$ cat src/rtl/if_prefetch_unit.sv
// Instruction-fetch stage: owns the PC, issues word fetches to instruction memory, buffers
// returned words in a DEPTH-entry prefetch FIFO and presents them to decode over valid/ready.
// Define IF_EARLY_BRANCH_EN to resolve unconditional B/BR at fetch; otherwise every returned
// word is passed through untouched and the PC only advances by +4 or an external redirect.
module if_prefetch_unit #(
  parameter int unsigned DEPTH    = 4,
  parameter logic [31:0] RESET_PC = 32'h0
) (
  input  logic        clk,
  input  logic        reset,
  output logic        im_req,
  output logic [31:0] im_addr,
  input  logic [31:0] im_rdata,
  output logic        instr_valid,
  input  logic        instr_ready,
  output logic [31:0] instr_out,
  output logic [31:0] instr_pc,
  input  logic        redir_valid,
  input  logic [31:0] redir_pc,
  output logic [2:0]  br_addr,
  input  logic [31:0] br_value
);

  localparam int unsigned PtrW = $clog2(DEPTH);
  localparam int unsigned CntW = PtrW + 1;
  localparam logic [31:0] ResetPcAligned = {RESET_PC[31:2], 2'b00};

  typedef enum logic [0:0] {StRun, StHold} state_e;

  state_e            state_q, state_d;
  logic [31:0]       fetch_pc_q, fetch_pc_d;
  logic              rsp_valid_q, rsp_valid_d;
  logic [31:0]       rsp_pc_q, rsp_pc_d;
  logic [PtrW-1:0]   rd_ptr_q, rd_ptr_d;
  logic [PtrW-1:0]   wr_ptr_q, wr_ptr_d;
  logic [CntW-1:0]   count_q, count_d;
  logic [31:0]       head_instr_q, head_instr_d;
  logic [31:0]       head_pc_q, head_pc_d;
  logic [31:0]       mem_instr_q [DEPTH];
  logic [31:0]       mem_pc_q    [DEPTH];

  logic [CntW-1:0]   credit_sum;
  logic              credit_ok;
  logic              enq, deq, branch_act, head_bypass;
  logic              br_taken;
  logic [31:0]       br_target;

  assign im_addr     = fetch_pc_q;
  assign instr_valid = (count_q != '0);
  assign instr_out   = head_instr_q;
  assign instr_pc    = head_pc_q;

  // Credit check: a request is only issued if its response is guaranteed a FIFO slot.
  always_comb begin
    credit_sum = count_q + CntW'(rsp_valid_q);
    credit_ok  = (credit_sum < CntW'(DEPTH));
    state_d    = state_q;
    unique case (state_q)
      StRun:   if (!credit_ok) state_d = StHold;
      StHold:  if (credit_ok)  state_d = StRun;
      default: state_d = StRun;
    endcase
    im_req = credit_ok & ~reset;
  end

`ifdef IF_EARLY_BRANCH_EN
  localparam logic [6:0] OpB  = 7'b1100000;
  localparam logic [6:0] OpBr = 7'b1100010;

  logic [6:0]  opcode;
  logic [31:0] br_off, br_base, br_sum;
  logic        is_b, is_br;

  // Early decode of the word arriving from IM; BR reads its base register combinationally.
  always_comb begin
    opcode    = im_rdata[31:25];
    is_b      = rsp_valid_q && (opcode == OpB);
    is_br     = rsp_valid_q && (opcode == OpBr);
    br_off    = {{16{im_rdata[15]}}, im_rdata[15:0]};
    br_addr   = is_br ? im_rdata[24:22] : 3'b000;
    br_base   = is_br ? br_value : rsp_pc_q;
    br_sum    = br_base + br_off;
    br_target = {br_sum[31:2], 2'b00};
    br_taken  = is_b | is_br;
  end
`else
  logic unused_br_value;
  assign unused_br_value = ^br_value;

  // No early decode: words pass through and the register port is idle.
  always_comb begin
    br_addr   = 3'b000;
    br_target = '0;
    br_taken  = 1'b0;
  end
`endif

  // Next-state: PC selection, response tracking and FIFO pointers/head.
  always_comb begin
    // A redirect discards everything younger than itself, including a branch found this cycle.
    enq        = rsp_valid_q & ~redir_valid;
    deq        = instr_valid & instr_ready & ~redir_valid;
    branch_act = br_taken & ~redir_valid;

    // The request issued alongside a redirect or taken branch is wrong-path; drop its response.
    rsp_valid_d = im_req & ~redir_valid & ~branch_act;
    rsp_pc_d    = fetch_pc_q;

    fetch_pc_d = fetch_pc_q;
    if (redir_valid)     fetch_pc_d = {redir_pc[31:2], 2'b00};
    else if (branch_act) fetch_pc_d = br_target;
    else if (im_req)     fetch_pc_d = fetch_pc_q + 32'd4;

    rd_ptr_d = rd_ptr_q + PtrW'(deq);
    wr_ptr_d = wr_ptr_q + PtrW'(enq);
    count_d  = count_q + CntW'(enq) - CntW'(deq);
    if (redir_valid) begin
      rd_ptr_d = wr_ptr_q;
      wr_ptr_d = wr_ptr_q;
      count_d  = '0;
    end

    // Head register tracks the entry that will be at rd_ptr next cycle; when that entry is the
    // one being written right now it is taken straight from the response.
    head_bypass  = enq && (count_q == CntW'(deq));
    head_instr_d = head_instr_q;
    head_pc_d    = head_pc_q;
    if (count_d != '0) begin
      head_instr_d = head_bypass ? im_rdata : mem_instr_q[rd_ptr_d];
      head_pc_d    = head_bypass ? rsp_pc_q : mem_pc_q[rd_ptr_d];
    end
  end

  // Control and head state with synchronous reset.
  always_ff @(posedge clk) begin
    if (reset) begin
      state_q      <= StRun;
      fetch_pc_q   <= ResetPcAligned;
      rsp_valid_q  <= 1'b0;
      rsp_pc_q     <= '0;
      rd_ptr_q     <= '0;
      wr_ptr_q     <= '0;
      count_q      <= '0;
      head_instr_q <= '0;
      head_pc_q    <= '0;
    end else begin
      state_q      <= state_d;
      fetch_pc_q   <= fetch_pc_d;
      rsp_valid_q  <= rsp_valid_d;
      rsp_pc_q     <= rsp_pc_d;
      rd_ptr_q     <= rd_ptr_d;
      wr_ptr_q     <= wr_ptr_d;
      count_q      <= count_d;
      head_instr_q <= head_instr_d;
      head_pc_q    <= head_pc_d;
    end
  end

  // FIFO storage; contents are only meaningful below count_q, so no reset is needed.
  always_ff @(posedge clk) begin
    if (enq) begin
      mem_instr_q[wr_ptr_q] <= im_rdata;
      mem_pc_q[wr_ptr_q]    <= rsp_pc_q;
    end
  end

endmodule

$ cat config.mk
export PLATFORM = asap7
export DESIGN_NAME = if_prefetch_unit
export DESIGN_NICKNAME = d
export VERILOG_FILES = /design/src/rtl/if_prefetch_unit.sv
export SDC_FILE = /design/constraint.sdc
export NUM_CORES = 1
export LEC_CHECK = 0
export BUFFER_PORTS_ARGS = -buffer_cell BUFx2_ASAP7_75t_R
export CORE_ASPECT_RATIO = 0.7
export CORE_MARGIN = 2
export CORE_UTILIZATION = 40
export CORNER = TC
export CTS_BUF_LIST = BUFx8_ASAP7_75t_R
export DETAILED_ROUTE_END_ITERATION = 10
export GPL_TIMING_DRIVEN = 0
export PLACE_DENSITY_LB_ADDON = 0.25
export SYNTH_ARGS = -nofsm -noshare
export SYNTH_HDL_FRONTEND = slang
export SYNTH_SLANG_ARGS = --single-unit
$ cat constraint.sdc
# times in ps, capacitances in fF
create_clock -name clk -period 477 [get_ports clk]
set_input_delay 23.85 -clock clk [delete_from_list [all_inputs] [get_ports clk]]
set_output_delay 23.85 -clock clk [all_outputs]
set_load 1 [all_outputs]
# Yosys cells after proc, flatten, opt, wreduce, memory -nomap -nowiden
# Memories as Yosys holds them, arrays and structs flattened.
# Index checks and enable logic that the tools add are counted.
# totals
memories,2
ff_bits,136
mem_bits_rw,256
output_inout_bits,101
elab_cells,39
# classes
n_bitwise,7
add_sub_neg,6
eq_ne,1
muxes,8
reduce_logical,5
order_cmp,1
# memory_table
memory,words,word_bits,read_ports,rd_clocked_by_memory_dff,write_ports,line_no,source
mem_instr_q,4,32,1,0,1,39,logic [31:0] mem_instr_q [DEPTH];
mem_pc_q,4,32,1,0,1,40,logic [31:0] mem_pc_q [DEPTH];
# ops
operator,count
$mux 32,4
$add 32x3->32 const B,1
$add 3x1->3,2
$reduce_bool 3->1,2
$and 1x1->1,5
$add 2x1->2,2
$eq 3x1->1,1
$lt 3x3->1 const B,1
$mux 3,1
$sub 3x1->3,1
$mux 1,2
$mux 2,1
$not 1->1,2
$reduce_bool 2->1,1
$reduce_or 2->1,1
$logic_and 1x1->1,1

# Logic depth before layout (Yosys ltp)
# Gate-level depths: netlist (run 1).
# An unclocked memory read counts as a cell.
# logic_depth
ltp_word,7
depth_mapped,14
ltp_nobuf,11

# Worst setup path after synthesis (run 1)
# No wires, ideal clock.
# synth_timing
kind,reg-to-reg
from,register count_q[0]
to,register head_instr_q[0] (netlist: instr_out[0])
path_stages_with_launch,15
n_path_buf,3
required_time_ps,456.4
slack_ps,10.8
arrival_time_ps,445.6
path_cell_list,DFFHQNx1 > AND3x1 > INVx2 > AND3x2 > BUFx2 > BUFx2 > NAND2x1 > FAx1 > XOR2x2 > XNOR2x2 > AND2x2 > AOI21x1 > AND2x2 > BUFx2 > AO32x1
# synth_between
elab_chain_cells,7
word_cells_on_any_way,13
classes_between,3 x add/sub; 1 x eq/ne; 3 x mux; 2 x bitwise; 3 x reduce/logical; 1 x memory
# synth_lines
element,line_no,source
"start, declared",36,"logic [CntW-1:0] count_q, count_d;"
"start signal, assigned",153,count_q <= count_d;
$reduce_bool 3->1 *,49,assign instr_valid = (count_q != '0);
net instr_valid,14,"output logic instr_valid,"
$and 1x1->1 * (2 in a row),102,deq = instr_valid & instr_ready & ~redir_valid;
$add 2x1->2,114,rd_ptr_d = rd_ptr_q + PtrW'(deq);
$mux 2,117,if (redir_valid) begin
$mem_v2 4x32,-,
$mux 32,129,head_instr_d = head_bypass ? im_rdata : mem_instr_q[rd_ptr_d];
"end signal, assigned",154,head_instr_q <= head_instr_d;
"end, declared",37,"logic [31:0] head_instr_q, head_instr_d;"
# The timed path passes the listed nets; every way through them passes the cells marked *.
# A chain may end at the register's enable or synchronous reset.

# Worst setup path in the final report (run 1)
# layout_timing
from,register count_q[2]
to,register head_pc_q[6] (netlist: instr_pc[6])
# layout_between
elab_chain_cells,7
word_cells_on_any_way,13
classes_between,3 x add/sub; 1 x eq/ne; 3 x mux; 2 x bitwise; 3 x reduce/logical; 1 x memory
# layout_lines
element,line_no,source
$reduce_bool 3->1,49,
$and 1x1->1 (2 in a row),102,
$add 2x1->2,114,
$mux 2,117,
$mem_v2 4x32,-,
$mux 32,130,head_pc_d = head_bypass ? rsp_pc_q : mem_pc_q[rd_ptr_d];
"end signal, assigned",155,head_pc_q <= head_pc_d;
"end, declared",38,"logic [31:0] head_pc_q, head_pc_d;"
# Several ways; a longest one is shown, not always the timed one.

==> results of run 1 <==
-- per-layer routing --
layer	routed length [µm]	vias to the layer above	GRT usage, %
M2	3960	16000	27.2
M6	7	2	0
M5	348	8	2.25
M7	1	-	0
M3	4820	2836	21.3
M1	-	10500	-
M4	1590	393	4.20
-- worst reg2reg max path: stages (launching register included) --
cell and delay, ps:
DFFHQNx1 56, AND3x2 39, INVx2 19, AND3x4 44, NAND2x1 29, FAx1 26, XOR2x2 39, XNOR2x2 37
AND2x2 21, AOI21x1 21, AND2x6 40, BUFx3 37, AO32x1 36
-- logic make-up after synthesis --
| family | count (synthesis) | synth area share (%) |
|---|---|---|
| flip-flops | 378 | 33.1 |
| AND/OR/NAND/NOR | 786 | 20.8 |
| AO/OA/AOI/OAI | 1038 | 37.3 |
| other | 1 | 0.0131 |
| adder cells (fa/ha/maj) | 1 | 0.0613 |
| XOR/XNOR | 22 | 1.06 |
| buffers and inverters | 385 | 7.58 |
-- power by group --
group,internal (µW),total (µW),switching [µW]
logic,509,895,386
clock network,407,763,356
registers,1170,1340,172
total,2080,3000,913
-- cells in the final DEF, fill, tap and decap left out, types with 2 or more instances in the layout --
cell      synthesis  layout
OR4x1            13      13
AO221x1         311     311
BUFx6f            1       2
OR2x2            42      42
XOR2x2            3       3
AND3x1           77      76
BUFx8             0      56
AOI21x1         124     124
AO21x1          388     388
INVx1           103     120
INVx2             1       4
OA211x2           2       2
AO222x2          63      63
TIELOx1           1       7
AND2x2          400     399
AOI22x1          62      62
OR3x1            24      24
BUFx3             8      16
OA21x2            7       7
OR5x1            10      10
NAND2x1          43      43
INVx3             0       3
XNOR2x2          18      18
DFFHQNx1        378     378
BUFx2           272     625
OAI21x1          11      11
NOR2x1          172     171
AO32x1           68      68
-- flip-flops by register name, summed over array words and instances (netlist names), 2 cells and up --
register / flops
mem_instr_q: 128
rd_ptr_q: 2
mem_pc_q: 120
wr_ptr_q: 2
im_addr: 30
instr_pc: 30
instr_out: 32
count_q: 3
rsp_pc_q: 30
-- final cells by class --
cell class / instances / area share, %
multi-input cells: 1847 / 52.3
flip-flops and latches: 378 / 29.2
repair buffers: 364 / 7.06
plain buffers: 279 / 5.45
clock buffers: 56 / 2.59
well taps: 221 / 1.71
inverters: 104 / 1.21
clock inverters: 24 / 0.386
tie cells: 7 / 0.0810
-- per-stage QoR --
stage	TNS, ps	util, %
4_1_cts	0	46.2
3_5_place_dp	-6650	43.0
3_3_place_gp	-6309	43.0
6_report	0	46.2
2_1_floorplan	0	-
5_1_grt	0	46.2
-- timing repair --
action / in CTS / in global routing
hold endpoints to repair: 190 / 0
pin swaps: 0 / 1
setup buffers: 5 / 0
setup endpoints to repair: 62 / 61
gates cloned: 0 / 0
hold buffers: 201 / 0
gates resized for setup: 8 / 1
-- final timing paths --
path                                   start                  to  depth (start not counted)
worst min-delay path            im_rdata[26]  mem_instr_q[0][26]                          4
worst max-delay path              count_q[2]         instr_pc[6]                         12
worst min register to register   im_addr[17]        rsp_pc_q[17]                          1
worst max register to register    count_q[2]         instr_pc[6]                         12
==> impl_metrics.tcl, run 1 <==
set metrics [dict create \
    path_max_fanout 24 \
    io_buffers 158 \
    cp_top_family "simple AND/OR/NAND/NOR gates" \
    wl_per_cell_um 3.27 \
    start_kind "flop" \
    finalCriticalPeriod_ps 462 \
    yosysSeqAreaShare_pct 33.1 \
    holdWs_ps 3.83 \
    pre_cts_ws_ps -112 \
    dieWidth_um 38.5 \
    areaGrowthSynthToFinish_pct 13.5 \
    maxCapViolCount 0 \
    synth_ff_type "DFFHQNx1" \
    clock-sinks 378 \
    tightest_slew_ps 113 \
    gr-total-overflow 0 \
    worstSetupPathType "flop to flop" \
    grt_max_degree 25 \
    clock_latency_ps 92 \
    yosysTopAreaCellShare_pct 33.1 \
    setup_slack_ps 15.1 \
    endpoint_kind "flop" \
    final_cell_area_um2 378 \
    cts.htree.levels 2 \
    wirelength_mm 10.7 \
    via_per_inst 9.06 \
    clock_path_buffers 3 \
    vias 29700 \
    coreArea_um2 817 \
    gp_congestion 0.593 \
    numCtsBuffers 47 \
    fin_crit_sh_pct 96.8 \
    drive_gt1_share_pct 40.8 \
    cp.arrival_ps 537 \
    synthCells 2611 \
    crit_required_ps 552 \
    slowest_stage "DFFHQNx1" \
    path_buf_inv 2 \
    clock_skew_ps 6.24 \
    setup_viol 0 \
    nets 3129 \
    cp_cell_sequence "AND3x2 > INVx2 > AND3x4 > NAND2x1 > FAx1 > XOR2x2 > XNOR2x2 > AND2x2 > AOI21x1 > AND2x6 > BUFx3 > AO32x1" \
    synth_largest_area_cell "DFFHQNx1" \
    power_density_nw_per_um2 7930 \
    track_usage_pct 11.3 \
    rows 88 \
    grt_setup_unrepaired "no" \
    regArea_um2 110 \
    clk_pin_slew_ps 15 \
    antennaDiodeCount 0 \
    synthArstFlopShare_pct 0 \
    n_fill_cell 4102 \
    first_global_vias 25800 \
    ant_nets 0 \
    first_pass_iters 5 \
    p_total_uw 3000 \
    grt_pass1_wl_mm 15.4 \
    cpPeakStageDelay_ps 56 \
    hpwl_mm 7.70 \
    synth_area_per_cell_um2 0.128 \
    initial_core_util_pct 40.7 \
    fin_cells 3280 \
    slew_viol_final 0 \
    r2r_slack_ps 15 \
    ir_drop_mv 2.32 \
    synth_common_cells "AND2x2 (400), AO21x1 (388), DFFHQNx1 (378)" \
    place_area_um2 351 \
    dp.cells 2996 \
    fmax_ghz 2.17 \
    syn-cell-area_um2 333 \
    multi_input_area_um2 198 \
    cts_tree "built" \
    drtIter0Drc 1089 \
    yosys_warnings 1 \
    dieHeight_um 28.1 \
    hold_path.class "primary input to flop" \
    status "finished, final reports clean" \
    io_pins 201 \
    synth_area_leaders "DFFHQNx1 (33%), AO221x1 (14%), AND2x2 (11%), AO21x1 (10%), BUFx2 (6.0%)" \
    dieArea_um2 1080 \
    max_slew_margin_pct 64.7 \
    clockRootBuffer "BUFx8" \
    synth_cell_type_count 35 \
    hold_viol 0 \
    synth_seq_cells 378 \
    synth_most_common_cell "AND2x2" \
    p_leak_uw 0.340 \
    drc 0 \
]
(Power assumes the default switching activity.)
==> run 2, diff against run 1 <==
==> constraint.sdc (replaced) <==
# times in ps, capacitances in fF
create_clock -name clk -period 477 [get_ports clk]
set_input_delay 119.25 -clock clk [delete_from_list [all_inputs] [get_ports clk]]
set_output_delay 119.25 -clock clk [all_outputs]
set_load 1 [all_outputs]
==> impl_metrics.tcl, run 2 (synthesized netlist as in run 1, its figures left out) <==
set metrics [dict create \
    numCtsBuffers 46 \
    clock_path_buffers 3 \
    drive_gt1_share_pct 36.9 \
    clock_latency_ps 91 \
    pre_cts_ws_ps -92.3 \
    cp_cell_sequence "BUFx2 > BUFx6f > BUFx6f > BUFx12f > BUFx12f > OR3x1 > INVx1 > FAx1 > XOR2x2 > XNOR2x2 > AND2x2 > AOI21x1 > AND2x6 > BUFx12f > AO32x1" \
    hold_viol 0 \
    crit_required_ps 551 \
    hold_path.class "primary input to flop" \
    r2r_cells 12 \
    initial_core_util_pct 40.7 \
    p_int_uw 2090 \
    wirelength_mm 10.5 \
    grt_pass1_wl_mm 15.1 \
    top_register "mem_instr_q" \
    max_slew_margin_pct 62.6 \
    wl_per_cell_um 3.41 \
    ant_nets 0 \
    slowest_stage "AND2x6" \
    layout_common_cells "BUFx2 (413), AND2x2 (399), AO21x1 (388)" \
    setup.worst_path.start "redir_valid" \
    holdWs_ps 48.7 \
    io_pins 201 \
    grt_setup_unrepaired "no" \
    p_sw_share_pct 30.1 \
    reg2reg_from "count_q[1]" \
    hold_depth 2 \
    path_buf_inv 7 \
    via_per_inst 9.44 \
    io_buffers 158 \
    worstSetupPathType "primary input to flop" \
    cts_tree "built" \
    tightest_slew_ps 120 \
    p_comb_share_pct 28.7 \
    r2r_end "instr_out[16]" \
    first_global_vias 25100 \
    rows 88 \
    worstHoldStart "redir_pc[22]" \
    cts.htree.levels 2 \
    setup_slack_ps 7.67 \
    clockRootBuffer "BUFx8" \
    hpwl_mm 7.70 \
    largest_reg_flops 128 \
    gr-total-overflow 0 \
    track_usage_pct 11.1 \
    slew_viol_final 0 \
    coreArea_um2 817 \
    drtIter0Drc 857 \
    fin_crit_sh_pct 98.4 \
    seq_power_share_pct 44.7 \
    clock_skew_ps 6.72 \
    first_pass_iters 5 \
    cp.arrival_ps 543 \
    path_max_fanout 10 \
    min_to "im_addr[22]" \
    drc 0 \
    fmax_ghz 2.13 \
    r2r_slack_ps 27 \
    setup_viol 0 \
    status "finished, final reports clean" \
    ir_drop_mv 2.27 \
    pwr-share-clk_pct 26.5 \
    switchingPower_uw 900 \
    gp_congestion 0.592 \
    dieArea_um2 1080 \
    clock-sinks 378 \
    dieWidth_um 38.5 \
    start_kind "primary input" \
    grt_max_degree 20 \
    power_density_nw_per_um2 8190 \
    vias 29100 \
    nets 2927 \
    cpPeakStageDelay_ps 42 \
    layout_commonest_cell "BUFx2" \
    maxCapViolCount 0 \
    hold_buffers 0 \
    areaGrowthSynthToFinish_pct 9.58 \
    antennaDiodeCount 0 \
    final_cell_area_um2 365 \
    n_fill_cell 3941 \
    dieHeight_um 28.1 \
    cp_top_family "buffers and inverters" \
    worst_path_most_repeated_cell "BUFx12f" \
    p_leak_uw 0.329 \
    place_area_um2 353 \
    clk_pin_slew_ps 16 \
    finalCriticalPeriod_ps 469 \
    endpoint_kind "flop" \
    p_total_uw 2990 \
]
## run 2: cell count changes in the layout (fill, tap and decap cells not counted), sizes merged
| cell | change |
|---|---|
| CKINVDC | -1 |
| BUF | -196 |
## run 2: layout make-up
type                    count  area (µm²)  share of cell area, %
multi-input cells        1847         198                   54.2
clock inverters            23        1.12                  0.308
tie cells                   7       0.306                 0.0839
flip-flops and latches    378         110                   30.2
well taps                 221        6.44                   1.77
inverters                 104        4.56                   1.25
plain buffers             279        21.7                   5.95
repair buffers            163        12.0                   3.29
clock buffers              61        10.7                   2.93
## run 2: worst max-delay path by stage
stage | endpoint | cells after the start
final | instr_out[16] | 15
after global routing | instr_pc[10] | 16
after CTS | instr_out[16] | 13
after detailed placement | instr_out[4] | 15
after global placement | instr_pc[27] | 15
after floorplan | instr_out[0] | 14
## run 2: worst register-to-register path: stages, from the launching register on
cell and delay (ps):
DFFHQNx2 61, AND3x2 38, INVx2 17, AND3x4 48
NAND2x2 23, FAx1 22, XOR2x2 38, XNOR2x2 37
AND2x2 21, AOI21x1 21, AND2x6 42, BUFx12f 38
AO32x1 28
## run 2: power by group through the flow
stage	Combinational (µW)	Sequential [µW]	Clock, µW
global route	895	1350	832
detailed placement	850	1360	0
CTS	855	1330	797
finish	859	1340	793
global placement	836	1360	0
floorplan	710	1340	0
## run 2: metrics by stage
stage               TNS, ps  cells  utilization (%)
floorplan                 0   2617                -
global placement      -5312   2996             43.1
detailed placement    -5474   2996             43.1
CTS                       0   3084             44.6
global route              0   3083             44.6
finish                    0   3083             44.6
## run 2: repair_timing
item	CTS	global route
gates resized for setup	4	2
endpoints found under the setup margin	62	39
setup buffers	5	0
## run 2: layer usage
layer  vias up  GRT usage, %  wire [µm]
M7           -             0          0
M6           0         0.129         18
M5          12          2.43        368
M4         386          3.33       1490
M3        2837          20.7       4660
M2       15800          27.5       3980
M1       10100             -          -
==> run 3, diff against run 2 <==
- ABC_AREA: not set -> 1
==> impl_metrics.tcl, run 3 <==
set metrics [dict create \
    yosys.area_share.adder_pct 0.0712 \
    synth_ff_type "DFFHQNx1" \
    first_global_vias 18300 \
    clockRootBuffer "BUFx8" \
    r2r_cells 15 \
    synth_seq_cells 378 \
    clock_skew_ps 6.33 \
    ir_drop_mv 3.35 \
    fin_crit_sh_pct 97.4 \
    layout_commonest_cell "INVx1" \
    crit_required_ps 358 \
    slew_viol_final 0 \
    grt_max_degree 14 \
    gr-total-overflow 0 \
    max_slew_margin_pct 56.4 \
    hold_depth 3 \
    worstHoldStart "redir_pc[15]" \
    synth_area_per_cell_um2 0.120 \
    rows 82 \
    clock-sinks 378 \
    nets 2706 \
    vias 20500 \
    clk_pin_slew_ps 16 \
    io_buffers 158 \
    min_to "im_addr[15]" \
    dieHeight_um 26.4 \
    cts.htree.levels 2 \
    tightest_slew_ps 140 \
    synth_xor_area_share_pct 0.504 \
    synthArstFlopShare_pct 0 \
    synth_common_cells "INVx1 (389), DFFHQNx1 (378), OAI21x1 (264)" \
    cp.arrival_ps 345 \
    hpwl_mm 5.38 \
    endpoint_kind "output port" \
    pre_cts_ws_ps -54.4 \
    maxCapViolCount 0 \
    drtIter0Drc 313 \
    reg2reg_from "count_q[1]" \
    synth_most_common_cell "INVx1" \
    largest_reg_flops 128 \
    wl_m4_um 654 \
    yosysTopAreaCellShare_pct 38.5 \
    hold_buffers 0 \
    fin_cells 2841 \
    yosysSeqAreaShare_pct 38.5 \
    power_density_nw_per_um2 7520 \
    setup_slack_ps 12.3 \
    synth_largest_area_cell "DFFHQNx1" \
    layout_common_cells "INVx1 (404), DFFHQNx1 (377), BUFx2 (295)" \
    yosys_warnings 1 \
    status "finished, final reports clean" \
    clock_latency_ps 89 \
    via_per_inst 7.23 \
    wl_m2_mm 3.20 \
    synth_cell_type_count 35 \
    hold_path.class "primary input to flop" \
    syn-cell-area_um2 287 \
    synth_compound_area_share_pct 29.3 \
    path_max_fanout 10 \
    ant_nets 0 \
    initial_core_util_pct 40.6 \
    setup_viol 0 \
    drive_gt1_share_pct 19.4 \
    worstSetupPathType "primary input to output port" \
    synthCells 2394 \
    synth_comb_area_leader "compound AO/OA/AOI/OAI gates" \
    dieWidth_um 36.0 \
    finalCriticalPeriod_ps 465 \
    coreArea_um2 707 \
    wirelength_mm 7.26 \
    grt_pass1_wl_mm 10.7 \
    io_pins 201 \
    grt_setup_unrepaired "no" \
    clock_path_buffers 3 \
    antennaDiodeCount 0 \
    dieArea_um2 950 \
    hold_viol 0 \
    synthSimpleGateAreaFrac_pct 20.4 \
    areaGrowthSynthToFinish_pct 10.1 \
    synth_area_leaders "DFFHQNx1 (38%), OAI21x1 (11%), AOI21x1 (9.0%), AO21x1 (7.9%), NOR2x1 (7.6%)" \
    gp_congestion 0.582 \
    wl_per_cell_um 2.56 \
    numCtsBuffers 45 \
    start_kind "primary input" \
    drc 0 \
    dr_wl_m3_mm 3.20 \
    dp.cells 2764 \
    setup_tns_ps 0 \
    top_register "mem_instr_q" \
    r2r_slack_ps 18 \
    holdWs_ps 51.8 \
    track_usage_pct 8.92 \
    p_leak_uw 0.294 \
    first_pass_iters 7 \
    fmax_ghz 2.15 \
    cts_tree "built" \
    r2r_end "instr_pc[24]" \
]
run 3: cell types whose count changed after synthesis, sizes merged, moves of 68 or more:
cell,before,now
AND2,400,75
AO21,388,260
AO221,311,0
AO32,68,0
AOI21,124,221
BUF,281,178
INV,104,394
NAND2,43,226
NOR2,172,250
OAI21,11,264
run 3: repair_timing:
action,in CTS,in global routing
endpoints found under the hold margin,0,0
gates resized for setup,0,1
setup endpoints to repair,0,10
setup buffers,0,0
run 3: worst max path at each step:
stage / slack [ps] / from / cells past startpoint / endpoint
2_1_floorplan: 26 / instr_ready / 15 / instr_out[10]
3_3_place_gp: -53 / redir_valid / 16 / instr_pc[24]
3_5_place_dp: -54 / redir_valid / 16 / instr_pc[23]
4_1_cts: 11 / reset / 5 / im_req
5_1_grt: 0.4 / count_q[1] / 15 / instr_out[19]
6_report: 12 / reset / 5 / im_req
run 3: metal layers:
layer  part of all wire, %  vias to the layer above  track usage [%]
M1                       -                     7952                -
M2                      44                    11300             22.7
M3                      44                     1096             16.5
M4                     9.0                      216             2.62
M5                     2.9                        0             1.76
M6                       0                        0                0
M7                       0                        -                0
run 3: logic make-up (layout without fill, tap and decap cells):
group | Yosys count | in the layout
AOI/OAI and AO/OA | 780 | 780
and+or+nand+nor | 653 | 653
buffers and inverters | 572 | 807
DFF | 378 | 378
xor gates and xnor gates | 9 | 9
adders and majority gates | 1 | 1
other | 1 | 7
run 3: metrics by stage:
stage	utilization [%]	area, µm²	power (µW)
after CTS	44.7	316	2380
after detailed placement	43.1	304	1650
after floorplan	-	287	1560
after global routing	44.7	316	2440
final	44.7	316	2370
after global placement	43.1	304	1640
run 3: report_power, final:
part	switching, µW	internal [µW]	total [µW]
clock	348	408	755
combinational	260	203	463
sequential	55.9	1100	1160
total	664	1710	2370
run 3: critical path, cell delays in order:
cell,delay (ps)
BUFx2,22
INVx1,56
NAND3x1,74
INVx2,34
BUFx2,30
run 3: area by class of cell:
| type | instances | area, µm² |
|---|---|---|
| multi-input cells | 1443 | 144 |
| repair buffers | 158 | 11.5 |
| flip-flops and latches | 378 | 110 |
| well taps | 206 | 6.01 |
| clock inverters | 21 | 1.43 |
| plain buffers | 178 | 15.2 |
| inverters | 394 | 17.3 |
| tie cells | 7 | 0.306 |
| clock buffers | 56 | 9.80 |
| fillers | 3634 | 391 |
